## config.mk

```make
export PLATFORM = asap7
export DESIGN_NAME = instruction_decode_flat
export DESIGN_NICKNAME = d
export VERILOG_FILES = /design/src/rtl/instruction_decode_pkg.sv /design/src/rtl/instruction_decode_if.sv /design/src/rtl/instruction_decode_register_file.sv /design/src/rtl/instruction_decode.sv /design/src/flat_wrapper.sv
export SDC_FILE = /design/constraint.sdc
export NUM_CORES = 1
export LEC_CHECK = 0
export BUFFER_PORTS_ARGS = -buffer_cell BUFx3_ASAP7_75t_R
export CAP_MARGIN = 25
export CORE_AREA = 0.5 0.5 22.6 22.8
export CORNER = TC
export DETAILED_ROUTE_END_ITERATION = 10
export DIE_AREA = 0 0 23.1 23.3
export PLACE_DENSITY = 0.95
export SLEW_MARGIN = 20
export SYNTH_ARGS = -nofsm -noshare
export SYNTH_HDL_FRONTEND = slang
export SYNTH_SLANG_ARGS = --single-unit
```

## constraint.sdc

```tcl
# times in ps, capacitances in fF
create_clock -name clk -period 620 [get_ports clk]
set_clock_uncertainty 20 [all_clocks]
set_input_delay 62 -clock clk [delete_from_list [all_inputs] [get_ports clk]]
set_output_delay 62 -clock clk [all_outputs]
set_load 0.5 [all_outputs]
```

## src/rtl/instruction_decode_pkg.sv

```systemverilog
`default_nettype none
// ============================================================================
// Module      : risc_pkg
// Description : Shared definitions for the decode stage: data/PC widths,
//               opcode and ALU codes, instruction field positions, the
//               control-word type and the opcode decode helpers.
// Revision    : 1.0 - initial release
// ============================================================================
package risc_pkg;

    // Default widths
    localparam int DATA_W  = 16;
    localparam int PC_W    = 16;
    localparam int NREGS   = 16;
    localparam int REG_AW  = 4;
    localparam int INSTR_W = 32;
    localparam int OPC_W   = 6;
    localparam int ALU_W   = 4;

    // Instruction field bit positions
    localparam int OPC_MSB = 31;
    localparam int OPC_LSB = 26;
    localparam int RD_MSB  = 25;
    localparam int RD_LSB  = 22;
    localparam int RS1_MSB = 21;
    localparam int RS1_LSB = 18;
    localparam int RS2_MSB = 17;
    localparam int RS2_LSB = 14;
    localparam int IMM_MSB = 15;
    localparam int IMM_LSB = 0;

    // Opcodes
    localparam logic [OPC_W-1:0] OP_NOP   = 6'd0;
    localparam logic [OPC_W-1:0] OP_ADD   = 6'd1;
    localparam logic [OPC_W-1:0] OP_SUB   = 6'd2;
    localparam logic [OPC_W-1:0] OP_AND   = 6'd3;
    localparam logic [OPC_W-1:0] OP_OR    = 6'd4;
    localparam logic [OPC_W-1:0] OP_ADDI  = 6'd5;
    localparam logic [OPC_W-1:0] OP_LOAD  = 6'd6;
    localparam logic [OPC_W-1:0] OP_STORE = 6'd7;
    localparam logic [OPC_W-1:0] OP_BEQ   = 6'd8;
    localparam logic [OPC_W-1:0] OP_JMP   = 6'd9;
    localparam logic [OPC_W-1:0] OP_HALT  = 6'd63;

    // ALU operation codes
    localparam logic [ALU_W-1:0] ALU_ADD = 4'd0;
    localparam logic [ALU_W-1:0] ALU_SUB = 4'd1;
    localparam logic [ALU_W-1:0] ALU_AND = 4'd2;
    localparam logic [ALU_W-1:0] ALU_OR  = 4'd3;

    typedef struct packed {
        logic [ALU_W-1:0] alu_op;
        logic             reg_write;
        logic             mem_read;
        logic             mem_write;
        logic             branch;
        logic             jump;
        logic             use_imm;
        logic             halt;
        logic             illegal;
    } ctrl_t;

    // Control word for an opcode; unknown opcodes only raise illegal.
    function automatic ctrl_t decode_ctrl(input logic [OPC_W-1:0] opcode);
        ctrl_t c;
        c = '0;
        case (opcode)
            OP_NOP:   ;
            OP_ADD:   begin c.reg_write = 1'b1; c.alu_op = ALU_ADD; end
            OP_SUB:   begin c.reg_write = 1'b1; c.alu_op = ALU_SUB; end
            OP_AND:   begin c.reg_write = 1'b1; c.alu_op = ALU_AND; end
            OP_OR:    begin c.reg_write = 1'b1; c.alu_op = ALU_OR;  end
            OP_ADDI:  begin c.reg_write = 1'b1; c.use_imm = 1'b1; end
            OP_LOAD:  begin c.reg_write = 1'b1; c.use_imm = 1'b1; c.mem_read = 1'b1; end
            OP_STORE: begin c.use_imm = 1'b1; c.mem_write = 1'b1; end
            OP_BEQ:   begin c.branch = 1'b1; c.alu_op = ALU_SUB; end
            OP_JMP:   c.jump = 1'b1;
            OP_HALT:  c.halt = 1'b1;
            default:  c.illegal = 1'b1;
        endcase
        return c;
    endfunction

    // Opcodes whose rs2 field names a real source register (not imm bits).
    function automatic logic uses_rs2(input logic [OPC_W-1:0] opcode);
        return (opcode == OP_ADD) || (opcode == OP_SUB) || (opcode == OP_AND) ||
               (opcode == OP_OR)  || (opcode == OP_STORE) || (opcode == OP_BEQ);
    endfunction

endpackage
`default_nettype wire

```

## src/rtl/instruction_decode_if.sv

```systemverilog
`default_nettype none
// ============================================================================
// Module      : instruction_decode_if
// Description : Bundle between fetch/write-back/execute and the decode stage.
//               master : environment side (drives fetch, flush, write-back)
//               slave  : decode stage (drives stall_out and the ID/EX outputs)
// Revision    : 1.0 - initial release
// ============================================================================
interface instruction_decode_if #(
    parameter int DATA_W = 16,
    parameter int PC_W   = 16
);
    // fetch side
    logic              if_valid;
    logic [31:0]       if_instruction;
    logic [PC_W-1:0]   if_pc;
    logic              stall_out;
    // execute / write-back side
    logic              flush;
    logic              wb_en;
    logic [3:0]        wb_addr;
    logic [DATA_W-1:0] wb_data;
    // ID/EX boundary
    logic              id_valid;
    logic [PC_W-1:0]   id_pc;
    logic [3:0]        id_rd;
    logic [DATA_W-1:0] id_rs1_data;
    logic [DATA_W-1:0] id_rs2_data;
    logic [DATA_W-1:0] id_imm;
    logic [3:0]        id_alu_op;
    logic              id_reg_write;
    logic              id_mem_read;
    logic              id_mem_write;
    logic              id_branch;
    logic              id_jump;
    logic              id_use_imm;
    logic              id_halt;
    logic              id_illegal;

    modport master (
        output if_valid, if_instruction, if_pc, flush, wb_en, wb_addr, wb_data,
        input  stall_out, id_valid, id_pc, id_rd, id_rs1_data, id_rs2_data,
               id_imm, id_alu_op, id_reg_write, id_mem_read, id_mem_write,
               id_branch, id_jump, id_use_imm, id_halt, id_illegal
    );

    modport slave (
        input  if_valid, if_instruction, if_pc, flush, wb_en, wb_addr, wb_data,
        output stall_out, id_valid, id_pc, id_rd, id_rs1_data, id_rs2_data,
               id_imm, id_alu_op, id_reg_write, id_mem_read, id_mem_write,
               id_branch, id_jump, id_use_imm, id_halt, id_illegal
    );
endinterface
`default_nettype wire

```

## src/rtl/instruction_decode_register_file.sv

```systemverilog
`default_nettype none
// ============================================================================
// Module      : register_file
// Description : NREGS x DATA_W register file, 1 write port, 2 combinational
//               read ports with write-through bypass. r0 is hard-wired zero.
// Ports       : clk, rst_n         - clock, async active-low reset
//               wr_en/addr/data    - write port (edge-triggered)
//               rd_addr_a/b        - read addresses
//               rd_data_a/b        - read data (bypassed from write port)
// Revision    : 1.0 - initial release
// ============================================================================
module register_file #(
    parameter int DATA_W = 16,
    parameter int NREGS  = 16,
    parameter int AW     = 4
) (
    input  logic              clk,
    input  logic              rst_n,
    input  logic              wr_en,
    input  logic [AW-1:0]     wr_addr,
    input  logic [DATA_W-1:0] wr_data,
    input  logic [AW-1:0]     rd_addr_a,
    output logic [DATA_W-1:0] rd_data_a,
    input  logic [AW-1:0]     rd_addr_b,
    output logic [DATA_W-1:0] rd_data_b
);

    logic [DATA_W-1:0] w_rf [NREGS];

    assign w_rf[0] = '0;

    generate
        for (genvar i = 1; i < NREGS; i++) begin : g_reg
            logic [DATA_W-1:0] r_q;

            always_ff @(posedge clk or negedge rst_n) begin
                if (!rst_n) begin
                    r_q <= '0;
                end else if (wr_en && (wr_addr == AW'(i))) begin
                    r_q <= wr_data;
                end
            end

            assign w_rf[i] = r_q;
        end
    endgenerate

    // A write in flight is visible to a same-cycle read; r0 never bypasses.
    assign rd_data_a = (wr_en && (wr_addr == rd_addr_a) && (rd_addr_a != '0))
                       ? wr_data : w_rf[rd_addr_a];
    assign rd_data_b = (wr_en && (wr_addr == rd_addr_b) && (rd_addr_b != '0))
                       ? wr_data : w_rf[rd_addr_b];

endmodule
`default_nettype wire

```

## src/rtl/instruction_decode.sv

```systemverilog
`default_nettype none
// ============================================================================
// Module      : instruction_decode
// Description : ID pipeline stage. Holds the IF/ID register, decodes the
//               32-bit instruction, reads operands from the register file,
//               detects load-use hazards and registers the ID/EX boundary.
// Ports       : clk, rst_n - clock, async active-low reset
//               bus (slave) - fetch inputs + stall_out, flush, write-back
//                             port, and the registered id_* outputs
// Revision    : 1.0 - initial release
// ============================================================================
module instruction_decode #(
    parameter int DATA_W = 16,
    parameter int PC_W   = 16,
    parameter int NREGS  = 16
) (
    input  logic                 clk,
    input  logic                 rst_n,
    instruction_decode_if.slave  bus
);
    import risc_pkg::*;

    // IF/ID register
    logic               r_ifid_valid;
    logic [INSTR_W-1:0] r_ifid_instr;
    logic [PC_W-1:0]    r_ifid_pc;

    // Decode of the IF/ID contents
    logic [OPC_W-1:0]   w_opcode;
    logic [REG_AW-1:0]  w_rd;
    logic [REG_AW-1:0]  w_rs1;
    logic [REG_AW-1:0]  w_rs2;
    logic [DATA_W-1:0]  w_imm;
    logic [DATA_W-1:0]  w_rs1_data;
    logic [DATA_W-1:0]  w_rs2_data;
    ctrl_t              w_ctrl;
    ctrl_t              w_ctrl_gated;
    logic [REG_AW-1:0]  w_dec_rd;
    logic               w_stall;

    // ID/EX register
    logic               r_id_valid;
    logic [PC_W-1:0]    r_id_pc;
    logic [REG_AW-1:0]  r_id_rd;
    logic [DATA_W-1:0]  r_id_rs1_data;
    logic [DATA_W-1:0]  r_id_rs2_data;
    logic [DATA_W-1:0]  r_id_imm;
    ctrl_t              r_id_ctrl;

    assign w_opcode = r_ifid_instr[OPC_MSB:OPC_LSB];
    assign w_rd     = r_ifid_instr[RD_MSB:RD_LSB];
    assign w_rs1    = r_ifid_instr[RS1_MSB:RS1_LSB];
    assign w_rs2    = r_ifid_instr[RS2_MSB:RS2_LSB];
    assign w_imm    = DATA_W'(r_ifid_instr[IMM_MSB:IMM_LSB]);

    always_comb begin
        w_ctrl       = decode_ctrl(w_opcode);
        // An empty slot must present no control activity downstream.
        w_ctrl_gated = r_ifid_valid ? w_ctrl : '0;
        w_dec_rd     = w_ctrl.illegal ? '0 : w_rd;
    end

    // Load-use: the load in ID/EX has not produced data yet, so the consumer
    // sitting in IF/ID must wait one cycle. rs2 only counts when it is a real
    // register operand rather than immediate bits.
    assign w_stall = r_ifid_valid && r_id_valid && r_id_ctrl.mem_read &&
                     (r_id_rd != '0) &&
                     ((r_id_rd == w_rs1) ||
                      ((r_id_rd == w_rs2) && uses_rs2(w_opcode)));

    register_file #(
        .DATA_W (DATA_W),
        .NREGS  (NREGS),
        .AW     (REG_AW)
    ) u_register_file (
        .clk       (clk),
        .rst_n     (rst_n),
        .wr_en     (bus.wb_en),
        .wr_addr   (bus.wb_addr),
        .wr_data   (bus.wb_data),
        .rd_addr_a (w_rs1),
        .rd_data_a (w_rs1_data),
        .rd_addr_b (w_rs2),
        .rd_data_b (w_rs2_data)
    );

    // IF/ID: flush wins over stall; a stall simply holds the current slot.
    always_ff @(posedge clk or negedge rst_n) begin
        if (!rst_n) begin
            r_ifid_valid <= 1'b0;
            r_ifid_instr <= '0;
            r_ifid_pc    <= '0;
        end else if (bus.flush) begin
            r_ifid_valid <= 1'b0;
        end else if (!w_stall) begin
            r_ifid_valid <= bus.if_valid;
            r_ifid_instr <= bus.if_instruction;
            r_ifid_pc    <= bus.if_pc;
        end
    end

    // ID/EX: a flush or a stall inserts a fully cleared bubble.
    always_ff @(posedge clk or negedge rst_n) begin
        if (!rst_n) begin
            r_id_valid    <= 1'b0;
            r_id_pc       <= '0;
            r_id_rd       <= '0;
            r_id_rs1_data <= '0;
            r_id_rs2_data <= '0;
            r_id_imm      <= '0;
            r_id_ctrl     <= '0;
        end else if (bus.flush || w_stall) begin
            r_id_valid    <= 1'b0;
            r_id_pc       <= '0;
            r_id_rd       <= '0;
            r_id_rs1_data <= '0;
            r_id_rs2_data <= '0;
            r_id_imm      <= '0;
            r_id_ctrl     <= '0;
        end else begin
            r_id_valid    <= r_ifid_valid;
            r_id_pc       <= r_ifid_pc;
            r_id_rd       <= w_dec_rd;
            r_id_rs1_data <= w_rs1_data;
            r_id_rs2_data <= w_rs2_data;
            r_id_imm      <= w_imm;
            r_id_ctrl     <= w_ctrl_gated;
        end
    end

    assign bus.stall_out    = w_stall;
    assign bus.id_valid     = r_id_valid;
    assign bus.id_pc        = r_id_pc;
    assign bus.id_rd        = r_id_rd;
    assign bus.id_rs1_data  = r_id_rs1_data;
    assign bus.id_rs2_data  = r_id_rs2_data;
    assign bus.id_imm       = r_id_imm;
    assign bus.id_alu_op    = r_id_ctrl.alu_op;
    assign bus.id_reg_write = r_id_ctrl.reg_write;
    assign bus.id_mem_read  = r_id_ctrl.mem_read;
    assign bus.id_mem_write = r_id_ctrl.mem_write;
    assign bus.id_branch    = r_id_ctrl.branch;
    assign bus.id_jump      = r_id_ctrl.jump;
    assign bus.id_use_imm   = r_id_ctrl.use_imm;
    assign bus.id_halt      = r_id_ctrl.halt;
    assign bus.id_illegal   = r_id_ctrl.illegal;

endmodule
`default_nettype wire
```

## src/flat_wrapper.sv

```systemverilog
// flat-port wrapper written by rule: the top's interface ports become plain ports
module instruction_decode_flat import risc_pkg::*;
#(
    parameter int DATA_W = 16,
    parameter int PC_W   = 16,
    parameter int NREGS  = 16
)
  (clk, rst_n, bus_if_valid, bus_if_instruction, bus_if_pc, bus_flush, bus_wb_en, bus_wb_addr, bus_wb_data, bus_stall_out, bus_id_valid, bus_id_pc, bus_id_rd, bus_id_rs1_data, bus_id_rs2_data, bus_id_imm, bus_id_alu_op, bus_id_reg_write, bus_id_mem_read, bus_id_mem_write, bus_id_branch, bus_id_jump, bus_id_use_imm, bus_id_halt, bus_id_illegal);
  instruction_decode_if #(.DATA_W(DATA_W), .PC_W(PC_W)) bus_i ();
  input  logic clk;
  input  logic rst_n;
  input wire logic [$bits(bus_i.if_valid)-1:0] bus_if_valid;
  input wire logic [$bits(bus_i.if_instruction)-1:0] bus_if_instruction;
  input wire logic [$bits(bus_i.if_pc)-1:0] bus_if_pc;
  input wire logic [$bits(bus_i.flush)-1:0] bus_flush;
  input wire logic [$bits(bus_i.wb_en)-1:0] bus_wb_en;
  input wire logic [$bits(bus_i.wb_addr)-1:0] bus_wb_addr;
  input wire logic [$bits(bus_i.wb_data)-1:0] bus_wb_data;
  output wire logic [$bits(bus_i.stall_out)-1:0] bus_stall_out;
  output wire logic [$bits(bus_i.id_valid)-1:0] bus_id_valid;
  output wire logic [$bits(bus_i.id_pc)-1:0] bus_id_pc;
  output wire logic [$bits(bus_i.id_rd)-1:0] bus_id_rd;
  output wire logic [$bits(bus_i.id_rs1_data)-1:0] bus_id_rs1_data;
  output wire logic [$bits(bus_i.id_rs2_data)-1:0] bus_id_rs2_data;
  output wire logic [$bits(bus_i.id_imm)-1:0] bus_id_imm;
  output wire logic [$bits(bus_i.id_alu_op)-1:0] bus_id_alu_op;
  output wire logic [$bits(bus_i.id_reg_write)-1:0] bus_id_reg_write;
  output wire logic [$bits(bus_i.id_mem_read)-1:0] bus_id_mem_read;
  output wire logic [$bits(bus_i.id_mem_write)-1:0] bus_id_mem_write;
  output wire logic [$bits(bus_i.id_branch)-1:0] bus_id_branch;
  output wire logic [$bits(bus_i.id_jump)-1:0] bus_id_jump;
  output wire logic [$bits(bus_i.id_use_imm)-1:0] bus_id_use_imm;
  output wire logic [$bits(bus_i.id_halt)-1:0] bus_id_halt;
  output wire logic [$bits(bus_i.id_illegal)-1:0] bus_id_illegal;
  assign bus_i.if_valid = bus_if_valid;
  assign bus_i.if_instruction = bus_if_instruction;
  assign bus_i.if_pc = bus_if_pc;
  assign bus_i.flush = bus_flush;
  assign bus_i.wb_en = bus_wb_en;
  assign bus_i.wb_addr = bus_wb_addr;
  assign bus_i.wb_data = bus_wb_data;
  assign bus_stall_out = bus_i.stall_out;
  assign bus_id_valid = bus_i.id_valid;
  assign bus_id_pc = bus_i.id_pc;
  assign bus_id_rd = bus_i.id_rd;
  assign bus_id_rs1_data = bus_i.id_rs1_data;
  assign bus_id_rs2_data = bus_i.id_rs2_data;
  assign bus_id_imm = bus_i.id_imm;
  assign bus_id_alu_op = bus_i.id_alu_op;
  assign bus_id_reg_write = bus_i.id_reg_write;
  assign bus_id_mem_read = bus_i.id_mem_read;
  assign bus_id_mem_write = bus_i.id_mem_write;
  assign bus_id_branch = bus_i.id_branch;
  assign bus_id_jump = bus_i.id_jump;
  assign bus_id_use_imm = bus_i.id_use_imm;
  assign bus_id_halt = bus_i.id_halt;
  assign bus_id_illegal = bus_i.id_illegal;
  instruction_decode #(.DATA_W(DATA_W), .PC_W(PC_W), .NREGS(NREGS)) u_core (.clk(clk), .rst_n(rst_n), .bus(bus_i));
endmodule
```

* After elaboration in Yosys (flattened, before gate mapping)
Index checks and enable logic that the tools add are counted.
** Operators by class
- $add $sub $neg :: 0
- Multipliers :: 0
- Div/mod/pow operators :: 0
- Magnitude comparators :: 2
- Equal/unequal tests :: 30
- Shifts and indexed selects :: 0
- Mux-type cells :: 28
- Bitwise operators :: 4
- Reduce and logical (&&, ||, !) cells :: 40
** Operators with widths (number)
- 2-to-1 mux 16 bit :: 10
- binary-select mux 16 bit (select 4 bit) :: 2
- == test 4 bit (second input constant) :: 8
- == test 6 x 3 -> 1 bit (second input constant) :: 4
- logical AND 1 bit :: 24
- == test 4 x 3 -> 1 bit (second input constant) :: 4
- == test 4 bit :: 4
- == test 6 x 2 -> 1 bit (second input constant) :: 2
- == test 6 x 4 -> 1 bit (second input constant) :: 2
- 2-to-1 mux 12 bit :: 1
- nonzero test 4 bit :: 3
- 2-to-1 mux 1 bit :: 11
- OR reduction 11 bit :: 1
- greater-or-equal comparator 5 bit (second input constant) :: 2
- 2-to-1 mux 10 bit :: 1
- inverter 4 -> 5 bit :: 2
- == test 4 x 2 -> 1 bit (second input constant) :: 2
- 2-to-1 mux 4 bit :: 2
- logical OR 1 bit :: 7
- == test 6 x 1 -> 1 bit (second input constant) :: 1
- == test 6 bit (second input constant) :: 1
- logical NOT 6 bit :: 1
- case mux 2 bit (3 select lines) :: 1
- OR reduction 6 bit :: 1
- 6 further kinds :: 7
** Storage, ports and cells
- Register bits :: 370
- Latch bits :: 0
- Memory bits (writable) :: 0
- Bits in read-only memories :: 0
- Input bits :: 73
- Output and inout bits :: 82
- Memories kept :: 0

* Depth between registers and ports, before layout
Gate-level depths: netlist of the first run.
- Depth in word-level cells :: 11
- Gate-level depth with buffers :: 8
- Depth with buffers taken out :: 5

* By module
From an unflattened synthesis of the first run, not the netlist that was laid out.
** Second synthesis, totals
- Cell total of the unflattened synthesis :: 2201
- Area total of the unflattened synthesis :: 312.741 sq um
** By module, submodules not included
- register_file :: instances 1, cells an instance 1692, area an instance 227.929 sq um, sequential area each 90.979 sq um
- instruction_decode :: instances 1, cells an instance 509, area an instance 84.812 sq um, sequential area each 48.522 sq um

* Worst setup path before layout of the first run
OpenSTA, ideal clock, no wires.
- Path kind :: reg2reg
- Start :: register u_core.r_ifid_instr[17]
- End :: register u_core.r_ifid_pc[10]
- Data arrival time :: 274.5 ps
- Required time :: 581.3 ps
- Path slack :: 306.7 ps
- Cell stages (with the launch flop) :: 9
- Buffers on the path :: 3
- Clock period less this slack :: 313.3 ps
- Cell sequence :: DFFASRHQNx1 BUFx12f XNOR2x1 AND3x2 NAND2x2 BUFx6f OAI21x1 BUFx6f AO21x2
** Between the ends
- Word-level cells in the longest chain between the ends :: 6
** Ends and longest elaborated chain
- from (decl) :: line instruction_decode.sv:25 : logic [INSTR_W-1:0] r_ifid_instr;
- from (signal assigned) :: line instruction_decode.sv:97 : r_ifid_instr <= bus.if_instruction;
- == test 4 bit :: line instruction_decode.sv:69 : ((r_id_rd == w_rs2) && uses_rs2(w_opcode)));
- logical AND 1 bit :: line instruction_decode.sv:69
- logical OR 1 bit :: line instruction_decode.sv:68 : ((r_id_rd == w_rs1) ||
- logical AND 1 bit :: line instruction_decode.sv:67 : (r_id_rd != '0) &&
- inverter 1 bit (no source line)
- AND reduction 2 bit (no source line)
- to (signal assigned) :: line instruction_decode.sv:98 : r_ifid_pc <= bus.if_pc;
- to (decl) :: line instruction_decode.sv:26 : logic [PC_W-1:0] r_ifid_pc;
No other way between the ends.
A chain may end at the register's enable or synchronous reset.

* Final worst setup path of the first run
- Start :: register u_core.r_ifid_instr[15]
- End :: register u_core.r_id_rs2_data[4], in the netlist u_core.bus.id_rs2_data[4]
** Between the ends
- Word-level cells in the longest chain between the ends :: 6
- Elaborated cells on any way between the ends :: 15
- Those cells by class :: eq/ne: 2; mux: 5; bitwise: 1; reduce/logical: 7
** Ends and longest elaborated chain
- inverter 4 -> 5 bit (not written as such) or == test 4 bit (tied branches) :: line instruction_decode_register_file.sv:52, instruction_decode.sv:69
- binary-select mux 16 bit (select 4 bit) or logical AND 1 bit (tied branches) :: line instruction_decode_register_file.sv:52, instruction_decode.sv:69
- 2-to-1 mux 16 bit (not written as such) or logical OR 1 bit (tied branches) :: line instruction_decode_register_file.sv:52, instruction_decode.sv:68
- 2-to-1 mux 16 bit (not written as such) or logical AND 1 bit (tied branches) :: line instruction_decode_register_file.sv:52, instruction_decode.sv:67
- 2-to-1 mux 16 bit or logical OR 1 bit (tied branches) :: line instruction_decode_register_file.sv:52, instruction_decode.sv:112
- 2-to-1 mux 16 bit * :: line instruction_decode.sv:112 : end else if (bus.flush || w_stall) begin
- to (signal assigned) :: line instruction_decode.sv:125 : r_id_rs2_data <= w_rs2_data;
- to (decl) :: line instruction_decode.sv:46 : logic [DATA_W-1:0] r_id_rs2_data;
Every way passes the cells marked *; elsewhere a longest branch is shown, timed or not. The select of a mux whose other input is x is not followed.

==> out/results.tsv, run 1 <==
stage	metric	value	unit
finish	# fillers	2038	
route	Post-DRT Antenna Nets	0	
synth	simple-gate share of the synthesized area	0.1827	
grt	GRT Residual Overflow	0	
synth	main combinational cell family by area after synthesis	compound AO/OA/AOI/OAI gates	
outcome	failing checks	negative hold slack	
grt	vias in the first global route	21160	
synth	synth warn	1	
route	Vias	24200	
sta	Final Setup Violations	0	
sta	fin. max-slew vios	0	
grt	pin count of the biggest net entering global routing	127	
synth	post-synthesis compound-gate area fraction	0.2696	
critical_path	Arr. time, crit path	561	ps
clock_tree	Worst-path clk slew	21	ps
finish	Synth-to-Final Area Change	11.15	%
floorplanning	Die ar.	538.2	um^2
critical_path	crit path launch	u_core.r_ifid_instr[15]$_DFFE_PN0P_	
placed_design	DP Wirelength	5.190	mm
sta	TNS Setup	0	ps
floorplanning	Die X	23.10	um
grt	first-pass GRT wire length	12.10	mm
clock_tree	worst-skew pair later-pin latency	96	ps
finish	layout cell share with drive strength beyond 1	0.3105	
critical_path	crit-path max FO	105	
synth	Synth cell types	40	
finish	antenna diode count	0	
grt	Tot GR Track Use	0.1796	
synth	syn avg cell area	0.1380	um^2
floorplanning	die height	23.30	um
floorplanning	Initial Utilization	0.6333	
critical_path	worst setup path class	flop to flop	
route	Via density	8.484	
placed_design	input/output buffers	152	
job	Max Cap Violations	0	
finish	most frequent cells in the layout	368 x DFFASRHQNx1, 368 x TIEHIx1, 272 x AO21x1, 242 x INVx1, 224 x NAND2x1	
sta	Fin Hold WS	-1.118	ps
clock_tree	CTS buffer count	20	
finish	sequential cell area	139.5	um^2
sta	Slew @ Worst Pin	276.0	ps
clock_tree	clock sink count	368	
route	Wirelength per Cell	2.854	um
sta	Hold Violations, Final	2	
critical_path	Worst Setup Start Kind	flop	
hold_path	HP Class	input port to flop	
floorplanning	FP Rows	82	
synth	XOR/XNOR Fraction of Synth Area	0.008165	
clock_tree	TritonCTS clock tree	built	
placed_design	Routability Congestion	0.6172	
critical_path	CP Capture Type	flop	
critical_path	CP endpoint	u_core.bus.id_rs2_data[4]$_DFF_PN0_	
route	DR pass1 iterations	6	
finish	multi-input logic area	142.3	um^2
power_and_ir_drop	peak supply drop	0.008333	V
synth	post-synthesis adder-cell area fraction	0	
route	Iter 0 DRT Violations	883	
synth	#FFs+latches synth	368	
clock_tree	maximum clock path buffer count	3	
floorplanning	core area	487.8	um^2
sta	final period utilization	0.8237	
critical_path	setup slack, reg-to-reg	109	ps
sta	RSZ-0062 raised after global routing	no	
floorplanning	IO Count	155	
critical_path	reg2reg path depth	6	
synth	Syn Std Cell Area	308.9	um^2
route	drt drc	0	
synth	Seq/Total Area, Yosys	0.4516	
finish	Design Area, Final	343.4	um^2
clock_tree	CTS root buf	BUFx8	
synth	post-synthesis instance total	2239	
sta	Final Critical Period	510.7	ps
power_and_ir_drop	cell leakage power	227.8	nW
route	DRT Wirelength	8.142	mm
critical_path	Critical R2R Launch	u_core.r_ifid_instr[15]$_DFFE_PN0P_	
clock_tree	H-tree levels	1	
critical_path	worst reg2reg path endpoint	u_core.bus.id_rs2_data[4]$_DFF_PN0_	
outcome	outcome	finished with violations	
critical_path	Critical Path RT	670	ps
power_and_ir_drop	cell area power density	6011	mW/mm^2
sta	achievable frequency	1958	MHz
finish	nets	2749	
placed_design	Placed Area	331.3	um^2
sta	slew margin rel.	0.1376	
-- cells by family (layout without fill, tap and decap cells) --
family / count (synthesis) / in the layout
buffers and inverters: 445 / 527
and+or+nand+nor: 637 / 637
xor gates and xnor gates: 15 / 15
DFF: 368 / 368
other: 2 / 370
AOI/OAI and AO/OA: 772 / 772
-- registers in the layout (all words and copies together), names as in the netlist --
signal,flops
u_core.u_register_file.g.r_q,240
u_core.r_ifid_instr,32
u_core.bus.id_imm,16
u_core.bus.id_pc,16
u_core.bus.id_rs1_data,16
u_core.bus.id_rs2_data,16
u_core.r_ifid_pc,16
u_core.bus.id_rd,4
u_core.bus.id_alu_op,2
u_core.bus.id_branch,1
u_core.bus.id_halt,1
u_core.bus.id_illegal,1
u_core.bus.id_jump,1
u_core.bus.id_mem_read,1
u_core.bus.id_mem_write,1
u_core.bus.id_reg_write,1
u_core.bus.id_use_imm,1
u_core.bus.id_valid,1
u_core.r_ifid_valid,1
-- cells in the mapped netlist --
library cell / number / share of area
DFFASRHQNx1: 368 / 0.45
AO21x1: 272 / 0.077
INVx1: 243 / 0.034
NAND2x1: 224 / 0.063
OA211x2: 203 / 0.077
BUFx2: 159 / 0.038
OA21x2: 153 / 0.051
NOR2x1: 134 / 0.038
AND2x2: 115 / 0.033
OR3x1: 91 / 0.026
AO21x2: 47 / 0.016
AND3x1: 46 / 0.013
AO221x1: 32 / 0.015
OAI22x1: 31 / 0.015
BUFx3: 22 / 0.0062
BUFx6f: 16 / 0.0076
AO31x2: 15 / 0.011
AOI22x1: 13 / 0.0061
AND4x1: 10 / 0.0033
XNOR2x1: 8 / 0.0045
XNOR2x2: 7 / 0.0036
AND5x1: 3 / 0.0011
OR2x2: 3 / 0.00085
AND3x2: 2 / 0.00066
AOI21x1: 2 / 0.00076
BUFx4f: 2 / 0.00076
INVx2: 2 / 0.00038
NAND2x2: 2 / 0.00094
NOR2x2: 2 / 0.00094
OR5x1: 2 / 0.00076
AO211x2: 1 / 0.00076
AO22x1: 1 / 0.00042
AO32x1: 1 / 0.00038
BUFx12f: 1 / 0.00085
NAND3x1: 1 / 0.00052
NOR3x1: 1 / 0.00052
OAI21x1: 1 / 0.00038
OR4x1: 1 / 0.00033
TIEHIx1: 1 / 0.00014
TIELOx1: 1 / 0.00014
-- through the flow --
stage	worst slack (ps)	std cells	total power [mW]	hold slack (ps)	utilization
final	109.3	2853	2.064	-1.118	0.7039
after global routing	120.3	2853	2.104	-2.969	0.7039
after CTS	149.0	2849	2.041	0.1066	0.7030
after detailed placement	158.1	2765	1.550	41.98	0.6793
after global placement	166.1	2765	1.533	40.49	0.6793
after floorplan	306.7	2607	1.436	20.84	-
-- repair_timing --
action / in CTS / in global routing
hold endpoints to repair: 398 / 2
setup buffers: 0 / 0
hold buffers: 49 / 2
-- metal layers --
metal,wire length [um],vias to the layer above,GRT usage
M7,0,-,0
M6,5,0,0
M5,270,9,0.03712
M4,1744,265,0.06362
M3,4023,3145,0.3733
M2,2098,12730,0.4097
M1,-,8055,-
-- worst max-delay path, cell delays in order (launching register included) --
cell and delay, ps:
DFFASRHQNx1 67, BUFx6f 51, NOR2x1 40, OR5x1 106, NOR2x2 72, AO31x2 45
OA211x2 26
-- worst min-delay path by stage --
| stage | start | to | depth (start not counted) |
|---|---|---|---|
| floorplan | rst_n | u_core.bus.id_alu_op[0]$_DFF_PN0_ | 0 |
| CTS | bus_if_pc[15] | u_core.r_ifid_pc[15]$_DFFE_PN0P_ | 3 |
| global placement | u_core.r_ifid_instr[0]$_DFFE_PN0P_ | u_core.r_ifid_instr[0]$_DFFE_PN0P_ | 1 |
| finish | bus_if_instruction[10] | u_core.r_ifid_instr[10]$_DFFE_PN0P_ | 3 |
| detailed placement | u_core.r_ifid_valid$_DFFE_PN0P_ | u_core.bus.id_illegal$_DFF_PN0_ | 1 |
| global route | bus_if_instruction[10] | u_core.r_ifid_instr[10]$_DFFE_PN0P_ | 3 |
-- cell type report --
| class | instances | area share |
|---|---|---|
| sequential | 368 | 0.4063 |
| inverter | 245 | 0.03134 |
| tap | 164 | 0.01393 |
| timing repair buffer | 247 | 0.06395 |
| tie | 370 | 0.04713 |
| multi-input combinational | 1424 | 0.4143 |
| clock buffer | 30 | 0.02191 |
| clock inverter | 5 | 0.001189 |
-- report_power, final --
part / switching [mW] / leakage [nW] / total [mW] / internal, mW
Clock: 0.244 / 12.0 / 0.499 / 0.255
Combinational: 0.323 / 151 / 0.687 / 0.363
Sequential: 0.119 / 65.0 / 0.878 / 0.759
(Power assumes the default switching activity.)
==> run 2, diff against run 1 <==
--- a/config.mk
+++ b/config.mk
@@ -5,13 +5,14 @@
 export SDC_FILE = /design/constraint.sdc
 export NUM_CORES = 1
 export LEC_CHECK = 0
+export ABC_AREA = 1
 export BUFFER_PORTS_ARGS = -buffer_cell BUFx3_ASAP7_75t_R
 export CAP_MARGIN = 25
-export CORE_AREA = 0.5 0.5 22.6 22.8
+export CORE_AREA = 0.5 0.5 23.7 23.9
 export CORNER = TC
 export DETAILED_ROUTE_END_ITERATION = 10
-export DIE_AREA = 0 0 23.1 23.3
-export PLACE_DENSITY = 0.95
+export DIE_AREA = 0 0 24.2 24.4
+export PLACE_DENSITY = 0.92
 export SLEW_MARGIN = 20
 export SYNTH_ARGS = -nofsm -noshare
 export SYNTH_HDL_FRONTEND = slang
==> constraint.sdc (replaced) <==
# times in ps, capacitances in fF
create_clock -name clk -period 510 [get_ports clk]
set_clock_uncertainty 20 [all_clocks]
set_input_delay 51 -clock clk [delete_from_list [all_inputs] [get_ports clk]]
set_output_delay 51 -clock clk [all_outputs]
set_load 0.5 [all_outputs]
==> out/results.tsv, run 2 <==
stage	metric	value	unit	change
outcome	outcome	finished clean		
grt	vias in the first global route	23500		+11%
finish	Synth-to-Final Area Change	14.81	%	
critical_path	Critical Path RT	439	ps	-231 ps
sta	fin. max-slew vios	0		unchanged
route	M3 WL	4.651	mm	+16%
placed_design	Placed Area	352.8	um^2	+6.5%
route	Post-DRT Antenna Nets	0		unchanged
route	Iter 0 DRT Violations	845		-4.3%
critical_path	CP Capture Type	output pin		
synth	syn avg cell area	0.1322	um^2	-4.2%
synth	post-synthesis instance total	2489		+11%
clock_tree	Worst-path clk slew	31	ps	+10 ps
grt	pin count of the biggest net entering global routing	92		-28%
finish	layout cell share with drive strength beyond 1	0.2432		-0.06733
sta	final period utilization	0.9973		
synth	count leader, synth	AO21x1		
route	Wirelength per Cell	2.757	um	-3.4%
clock_tree	clock sink count	368		unchanged
clock_tree	CTS root buf	BUFx8		
finish	antenna diode count	0		unchanged
route	Via density	7.948		-6.3%
synth	ys async rst share	1.000		unchanged
floorplanning	die height	24.40	um	+4.7%
clock_tree	CTS buffer count	21		+5.0%
placed_design	Post-Place Setup Slack	63.63	ps	-94.44 ps
route	DRT M2 WL	2.322	mm	+11%
grt	Tot GR Track Use	0.1794		-0.0002468
finish	Design Area, Final	377.7	um^2	+10%
critical_path	Critical Path Max Stage Delay	84	ps	-23 ps
floorplanning	Die ar.	590.5	um^2	+9.7%
sta	Hold Violations, Final	0		-2
finish	biggest regs	u_core.u_register_file.g.r_q x240, u_core.r_ifid_instr x32		
hold_path	HP Class	input port to flop		
synth	post-synth top area share	0.4241		-0.02746
critical_path	worst-path cell chain	NAND2x2 > NOR2x2 > NAND2x1 > NAND2x1 > OAI21x1 > AOI21x1 > BUFx8 > BUFx3		
placed_design	input/output buffers	152		unchanged
critical_path	worst setup path class	flop to output pin		
route	wire length on M4	1.752	mm	+0.46%
sta	TNS Setup	0	ps	unchanged
finish	max reg flops	240		unchanged
finish	nets	3181		+16%
critical_path	Arr. time, crit path	438	ps	-123 ps
route	Vias	26170		+8.1%
sta	slew margin rel.	0.3130		+0.1755
grt	first-pass GRT wire length	13.35	mm	+10%
sta	final setup margin	1.379	ps	-107.9 ps
finish	most frequent cells in the layout	435 x AO21x1, 395 x NOR2x1, 368 x DFFASRHQNx1, 368 x TIEHIx1, 284 x INVx1		
floorplanning	core area	536.7	um^2	+10%
floorplanning	FP Rows	86		+4.9%
route	DR pass1 iterations	5		-1
synth	Syn Std Cell Area	328.9	um^2	+6.5%
route	DRT Wirelength	9.080	mm	+12%
clock_tree	worst-skew pair later-pin latency	103	ps	+7 ps
power_and_ir_drop	cell leakage power	243.6	nW	+6.9%
route	drt drc	0		unchanged
synth	synth cell count leaders	435 x AO21x1, 395 x NOR2x1, 368 x DFFASRHQNx1		
synth	synth warn	1		unchanged
sta	Final Setup Violations	0		unchanged
critical_path	reg2reg path depth	9		+3
finish	most common cell after layout, fill and taps aside	AO21x1		
floorplanning	Initial Utilization	0.6129		-0.02040
finish	Top reg by flops	u_core.u_register_file.g.r_q		
hold_path	Hold Path Depth	4		+1
critical_path	crit-path max FO	53		-50%
clock_tree	maximum clock path buffer count	3		unchanged
clock_tree	H-tree levels	1		unchanged
synth	#FFs+latches synth	368		unchanged
placed_design	Routability Congestion	0.5986		-3.0%
floorplanning	IO Count	155		unchanged
sta	Fin Hold WS	4.537	ps	+5.655 ps
critical_path	most frequent CP cell	NAND2x1		
grt	GRT Residual Overflow	0		unchanged
synth	Synth cell types	33		-18%
synth	top_reg_cell synth	DFFASRHQNx1		
power_and_ir_drop	peak supply drop	0.002970	V	-64%
power_and_ir_drop	cell area power density	6946	mW/mm^2	+16%
power_and_ir_drop	total chip power	2.623	mW	+27%
sta	Slew @ Worst Pin	219.8	ps	-56.15 ps
sta	achievable frequency	1966	MHz	
synth	Area contributors post-synth	DFFASRHQNx1 42%, AO21x1 12%, NOR2x1 11%		
critical_path	slowest cell on the critical path	DFFASRHQNx1		
sta	Final Critical Period	508.6	ps	
placed_design	DP Wirelength	5.061	mm	-2.5%
synth	Seq/Total Area, Yosys	0.4241		-0.02746
synth	area leader, netlist	DFFASRHQNx1		
job	Max Cap Violations	0		unchanged
clock_tree	TritonCTS clock tree	built		
critical_path	Worst Setup Start Kind	flop		
floorplanning	Die X	24.20	um	+4.8%
-- run 2: changes by cell type after synthesis, sizes merged, moves of 15 or more --
cell | previous run | this run
AND2 | 115 | 27
AO21 | 319 | 435
AO221 | 32 | 0
AO31 | 15 | 0
AOI21 | 2 | 102
INV | 245 | 296
NAND2 | 226 | 113
NOR2 | 136 | 429
NOR3 | 1 | 52
OA21 | 153 | 199
OA211 | 203 | 0
OAI21 | 1 | 153
OAI22 | 31 | 0
OR3 | 91 | 34
-- run 2: path summary, 6_finish.rpt --
check / startpoint / slack, ps / endpoint
setup / recovery: u_core.r_ifid_instr[30]$_DFFE_PN0P_ / 1 / bus_stall_out
hold / removal: bus_wb_data[2] / 5 / u_core.u_register_file.g_reg[10].r_q[2]$_DFFE_PN0P_
setup reg to reg: u_core.r_ifid_instr[18]$_DFFE_PN0P_ / 54 / u_core.bus.id_rs1_data[7]$_DFF_PN0_
hold reg to reg: u_core.r_ifid_pc[6]$_DFFE_PN0P_ / 42 / u_core.bus.id_pc[6]$_DFF_PN0_
max in group asynchronous: rst_n / 376 / u_core.bus.id_valid$_DFF_PN0_
min in group asynchronous: rst_n / 7 / u_core.u_register_file.g_reg[7].r_q[0]$_DFFE_PN0P_
-- run 2: stage by stage --
step | util | instances
after global placement | 0.6574 | 3033
after detailed placement | 0.6574 | 3033
final | 0.7037 | 3293
after CTS | 0.7012 | 3283
after floorplan | - | 2857
after global routing | 0.7037 | 3293
-- run 2: what timing repair did --
item | CTS | global route
endpoints found under the hold margin | 401 | 0
endpoints found under the setup margin | 0 | 1
setup buffers | 0 | 9
hold buffers | 214 | 0
-- run 2: cell families (layout without fill, tap and decap cells) --
kind of cell	Yosys count	count (layout)	synth area share
AOI/OAI and AO/OA	893	893	0.2698
and+or+nand+nor	722	722	0.2113
buffers and inverters	492	756	0.08865
DFF	368	368	0.4241
xor gates and xnor gates	12	12	0.005851
other	2	370	0.0002659
-- run 2: critical path: cells and delay by family (launching register included) --
family	cells	cell delay, ps
DFF	1	84
AOI/OAI and AO/OA	2	37
and+or+nand+nor	4	104
buffers and inverters	2	95
-- run 2: cell type report --
cell class,count,area (um^2)
tap,172,5.016
clock buffer,27,6.969
fill,2165,159.0
inverter,296,13.24
timing repair buffer,424,35.68
multi-input combinational,1627,160.2
sequential,368,139.5
tie,370,16.18
clock inverter,9,0.8311
-- run 2: metal layers --
layer / GRT usage / vias to the layer above / share of wire
M1: - / 8906 / -
M6: 0 / 0 / 0.0014
M4: 0.06152 / 328 / 0.19
M3: 0.3797 / 3226 / 0.51
M7: 0 / - / 0
M5: 0.04077 / 7 / 0.037
M2: 0.3965 / 13710 / 0.26
-- run 2: power breakdown --
group | switching, mW | internal [mW] | leakage (nW)
combinational | 0.493 | 0.444 | 168
clock | 0.313 | 0.294 | 11.7
sequential | 0.146 | 0.933 | 64.2
total | 0.952 | 1.67 | 244
==> run 3, diff against run 2 <==
--- a/config.mk
+++ b/config.mk
@@ -8,12 +8,14 @@
 export ABC_AREA = 1
 export BUFFER_PORTS_ARGS = -buffer_cell BUFx3_ASAP7_75t_R
 export CAP_MARGIN = 25
-export CORE_AREA = 0.5 0.5 23.7 23.9
+export CORE_AREA = 0.5 0.5 24.3 24.5
 export CORNER = TC
 export DETAILED_ROUTE_END_ITERATION = 10
-export DIE_AREA = 0 0 24.2 24.4
+export DIE_AREA = 0 0 24.8 25
 export PLACE_DENSITY = 0.92
 export SLEW_MARGIN = 20
 export SYNTH_ARGS = -nofsm -noshare
 export SYNTH_HDL_FRONTEND = slang
+export SYNTH_HIERARCHICAL = 1
+export SYNTH_MINIMUM_KEEP_SIZE = 0
 export SYNTH_SLANG_ARGS = --single-unit
==> out/results.tsv, run 3 <==
stage	metric	value	unit	change
placed_design	DP Wirelength	4.919	mm	-2.8%
finish	nets	3272		+2.9%
grt	vias in the first global route	23570		+0.29%
power_and_ir_drop	peak supply drop	0.003040	V	+2.4%
route	Wirelength per Cell	2.485	um	-9.9%
sta	final period utilization	0.9422		-0.05514
floorplanning	IO Count	155		unchanged
finish	antenna diode count	0		unchanged
floorplanning	FP Rows	88		+2.3%
floorplanning	core area	564.5	um^2	+5.2%
clock_tree	CTS buffer count	21		unchanged
sta	RSZ-0062 raised after global routing	no		
grt	M3 usage	0.3592		-0.02047
sta	Slew @ Worst Pin	226.0	ps	+6.171 ps
outcome	outcome	finished clean		
placed_design	input/output buffers	152		unchanged
clock_tree	worst-skew pair later-pin latency	96	ps	-7 ps
finish	Top reg by flops	u_core/u_register_file/g.r_q		
route	drt drc	0		unchanged
grt	GRT Residual Overflow	0		unchanged
sta	final setup margin	29.50	ps	+28.12 ps
grt	M2 global-route usage	0.3800		-0.01652
route	Post-DRT Antenna Nets	0		unchanged
floorplanning	Die X	24.80	um	+2.5%
clock_tree	maximum clock path buffer count	3		unchanged
sta	fin. max-slew vios	0		unchanged
critical_path	crit-path max FO	54		+1.9%
synth	count leader, synth	NOR2x1		
route	Vias	25880		-1.1%
floorplanning	Die ar.	620.0	um^2	+5.0%
finish	biggest regs	u_core/u_register_file/g.r_q x240, u_core/r_ifid_instr x32		
sta	Final Critical Period	480.5	ps	-28.12 ps
grt	Tot GR Track Use	0.1644		-0.01497
grt	busiest layer in global routing	M2		
clock_tree	H-tree levels	1		unchanged
grt	first-pass GRT wire length	12.94	mm	-3.0%
sta	Fin Hold WS	3.299	ps	-1.237 ps
finish	max reg flops	240		unchanged
clock_tree	clock sink count	368		unchanged
synth	synth warn	34		+33
synth	area leader, netlist	DFFASRHQNx1		
power_and_ir_drop	cell leakage power	249.7	nW	+2.5%
placed_design	Post-Place Setup Slack	99.62	ps	+36.00 ps
floorplanning	die height	25	um	+2.5%
synth	Area contributors post-synth	DFFASRHQNx1 40%, NOR2x1 11%, AOI21x1 9.3%		
critical_path	worst setup path class	flop to output pin		
power_and_ir_drop	total chip power	2.685	mW	+2.3%
synth	Synth cell types	39		+18%
finish	most frequent cells in the layout	428 x NOR2x1, 368 x DFFASRHQNx1, 368 x TIEHIx1, 305 x AO21x1, 277 x AOI21x1		
synth	top_reg_cell synth	DFFASRHQNx1		
critical_path	Worst Setup Start Kind	flop		
finish	Finished Core Util	0.6948		-0.008898
finish	layout cell share with drive strength beyond 1	0.2167		-0.02650
route	Via density	7.638		-3.9%
route	DRT Wirelength	8.418	mm	-7.3%
sta	achievable frequency	2081	MHz	+5.9%
sta	slew margin rel.	0.2937		-0.01928
synth	syn avg cell area	0.1318	um^2	-0.28%
synth	#FFs+latches synth	368		unchanged
critical_path	Arr. time, crit path	410	ps	-28 ps
sta	Final Setup Violations	0		unchanged
synth	Syn Std Cell Area	346.2	um^2	+5.3%
synth	ys async rst share	1.000		unchanged
synth	synth cell count leaders	428 x NOR2x1, 368 x DFFASRHQNx1, 305 x AO21x1		
placed_design	Routability Congestion	0.5760		-3.8%
job	Max Cap Violations	0		unchanged
grt	M4 usage	0.04009		-0.02144
hold_path	HP Class	input port to flop		
synth	Seq/Total Area, Yosys	0.4029		-0.02116
grt	pin count of the biggest net entering global routing	145		+58%
synth	post-synthesis instance total	2627		+5.5%
clock_tree	Worst-path clk slew	19	ps	-12 ps
floorplanning	Initial Utilization	0.6133		about the same
clock_tree	CTS root buf	BUFx8		
critical_path	Critical Path RT	439	ps	about the same
route	DR pass1 iterations	4		-1
clock_tree	TritonCTS clock tree	built		
sta	TNS Setup	0	ps	unchanged
finish	most common cell after layout, fill and taps aside	NOR2x1		
power_and_ir_drop	cell area power density	6844	mW/mm^2	-1.5%
finish	Synth-to-Final Area Change	13.30	%	
sta	Hold Violations, Final	0		unchanged
clock_tree	setup bufs post-CTS	0		unchanged
route	Iter 0 DRT Violations	533		-37%
synth	post-synth top area share	0.4029		-0.02116
critical_path	CP Capture Type	output pin		
## run 3: cell count changes in the layout (fill, tap and decap cells not counted), moves of 38 or more
cell,before,now
AND2x2,27,110
AND3x1,51,13
AO21x1,435,305
AOI21x1,102,277
NAND2x1,108,269
OA21x2,199,79
## run 3: through the flow
stage               instances  cell area (um^2)
global route             3388             392.3
global placement         3155             368.2
floorplan                2994             362.3
detailed placement       3155             368.2
CTS                      3382             390.7
finish                   3388             392.3
## run 3: final timing paths
path | slack (ps) | startpoint | endpoint | cells past startpoint
min in group asynchronous | 11 | rst_n | u_core/u_register_file/g_reg[7].r_q[12]$_DFFE_PN0P_ | 5
max in group asynchronous | 370 | rst_n | u_core/u_register_file/g_reg[5].r_q[3]$_DFFE_PN0P_ | 6
worst min-delay path | 3 | bus_wb_data[1] | u_core/bus.id_rs1_data[1]$_DFF_PN0_ | 5
worst max register to register | 73 | u_core/r_ifid_instr[14]$_DFFE_PN0P_ | u_core/bus.id_rs2_data[15]$_DFF_PN0_ | 9
worst max-delay path | 30 | u_core/r_ifid_instr[26]$_DFFE_PN0P_ | bus_stall_out | 8
worst min register to register | 47 | u_core/r_ifid_instr[0]$_DFFE_PN0P_ | u_core/bus.id_imm[0]$_DFF_PN0_ | 2
## run 3: layout make-up
| class | count | area (um^2) |
|---|---|---|
| fillers | 2431 | 172.3 |
| well taps | 176 | 5.132 |
| tie cells | 370 | 16.18 |
| flip-flops and latches | 368 | 139.5 |
| clock buffers | 28 | 7.640 |
| multi-input cells | 1751 | 175.4 |
| inverters | 292 | 13.24 |
| repair buffers | 395 | 34.41 |
| clock inverters | 8 | 0.7727 |
## run 3: metal layers
layer  vias up  routed length (um)  part of all wire
M7           -                   0                 0
M6           0                   3           0.00036
M5           4                 179             0.021
M4         183                1380              0.16
M3        2596                4418              0.52
M2       14040                2437              0.29
M1        9056                   -                 -
## run 3: power breakdown
part	switching (mW)	internal, mW	total, mW	leakage, nW
sequential	0.152	0.932	1.08	64.2
combinational	0.531	0.435	0.966	173
clock	0.311	0.323	0.634	12.8
## run 3: what timing repair did
action                                  in CTS  in global routing
hold buffers                               191                  2
endpoints found under the setup margin       0                  0
endpoints found under the hold margin      473                  2
## run 3: worst max-delay path: stages (launching register included)
cell and delay [ps]:
DFFASRHQNx1 81, NAND2x1 37, NOR2x1 28, OAI21x1 20, INVx1 16, OAI21x1 16, AOI21x1 19, BUFx10 47
BUFx3 36
## run 3: logic make-up (layout without fill, tap and decap cells)
logic type | after synthesis | after routing | synth area share
DFF | 368 | 368 | 0.4029
other | 3 | 370 | 0.0003790
AOI/OAI and AO/OA | 796 | 796 | 0.2394
and+or+nand+nor | 940 | 940 | 0.2602
xor gates and xnor gates | 15 | 15 | 0.006991
buffers and inverters | 505 | 723 | 0.09012
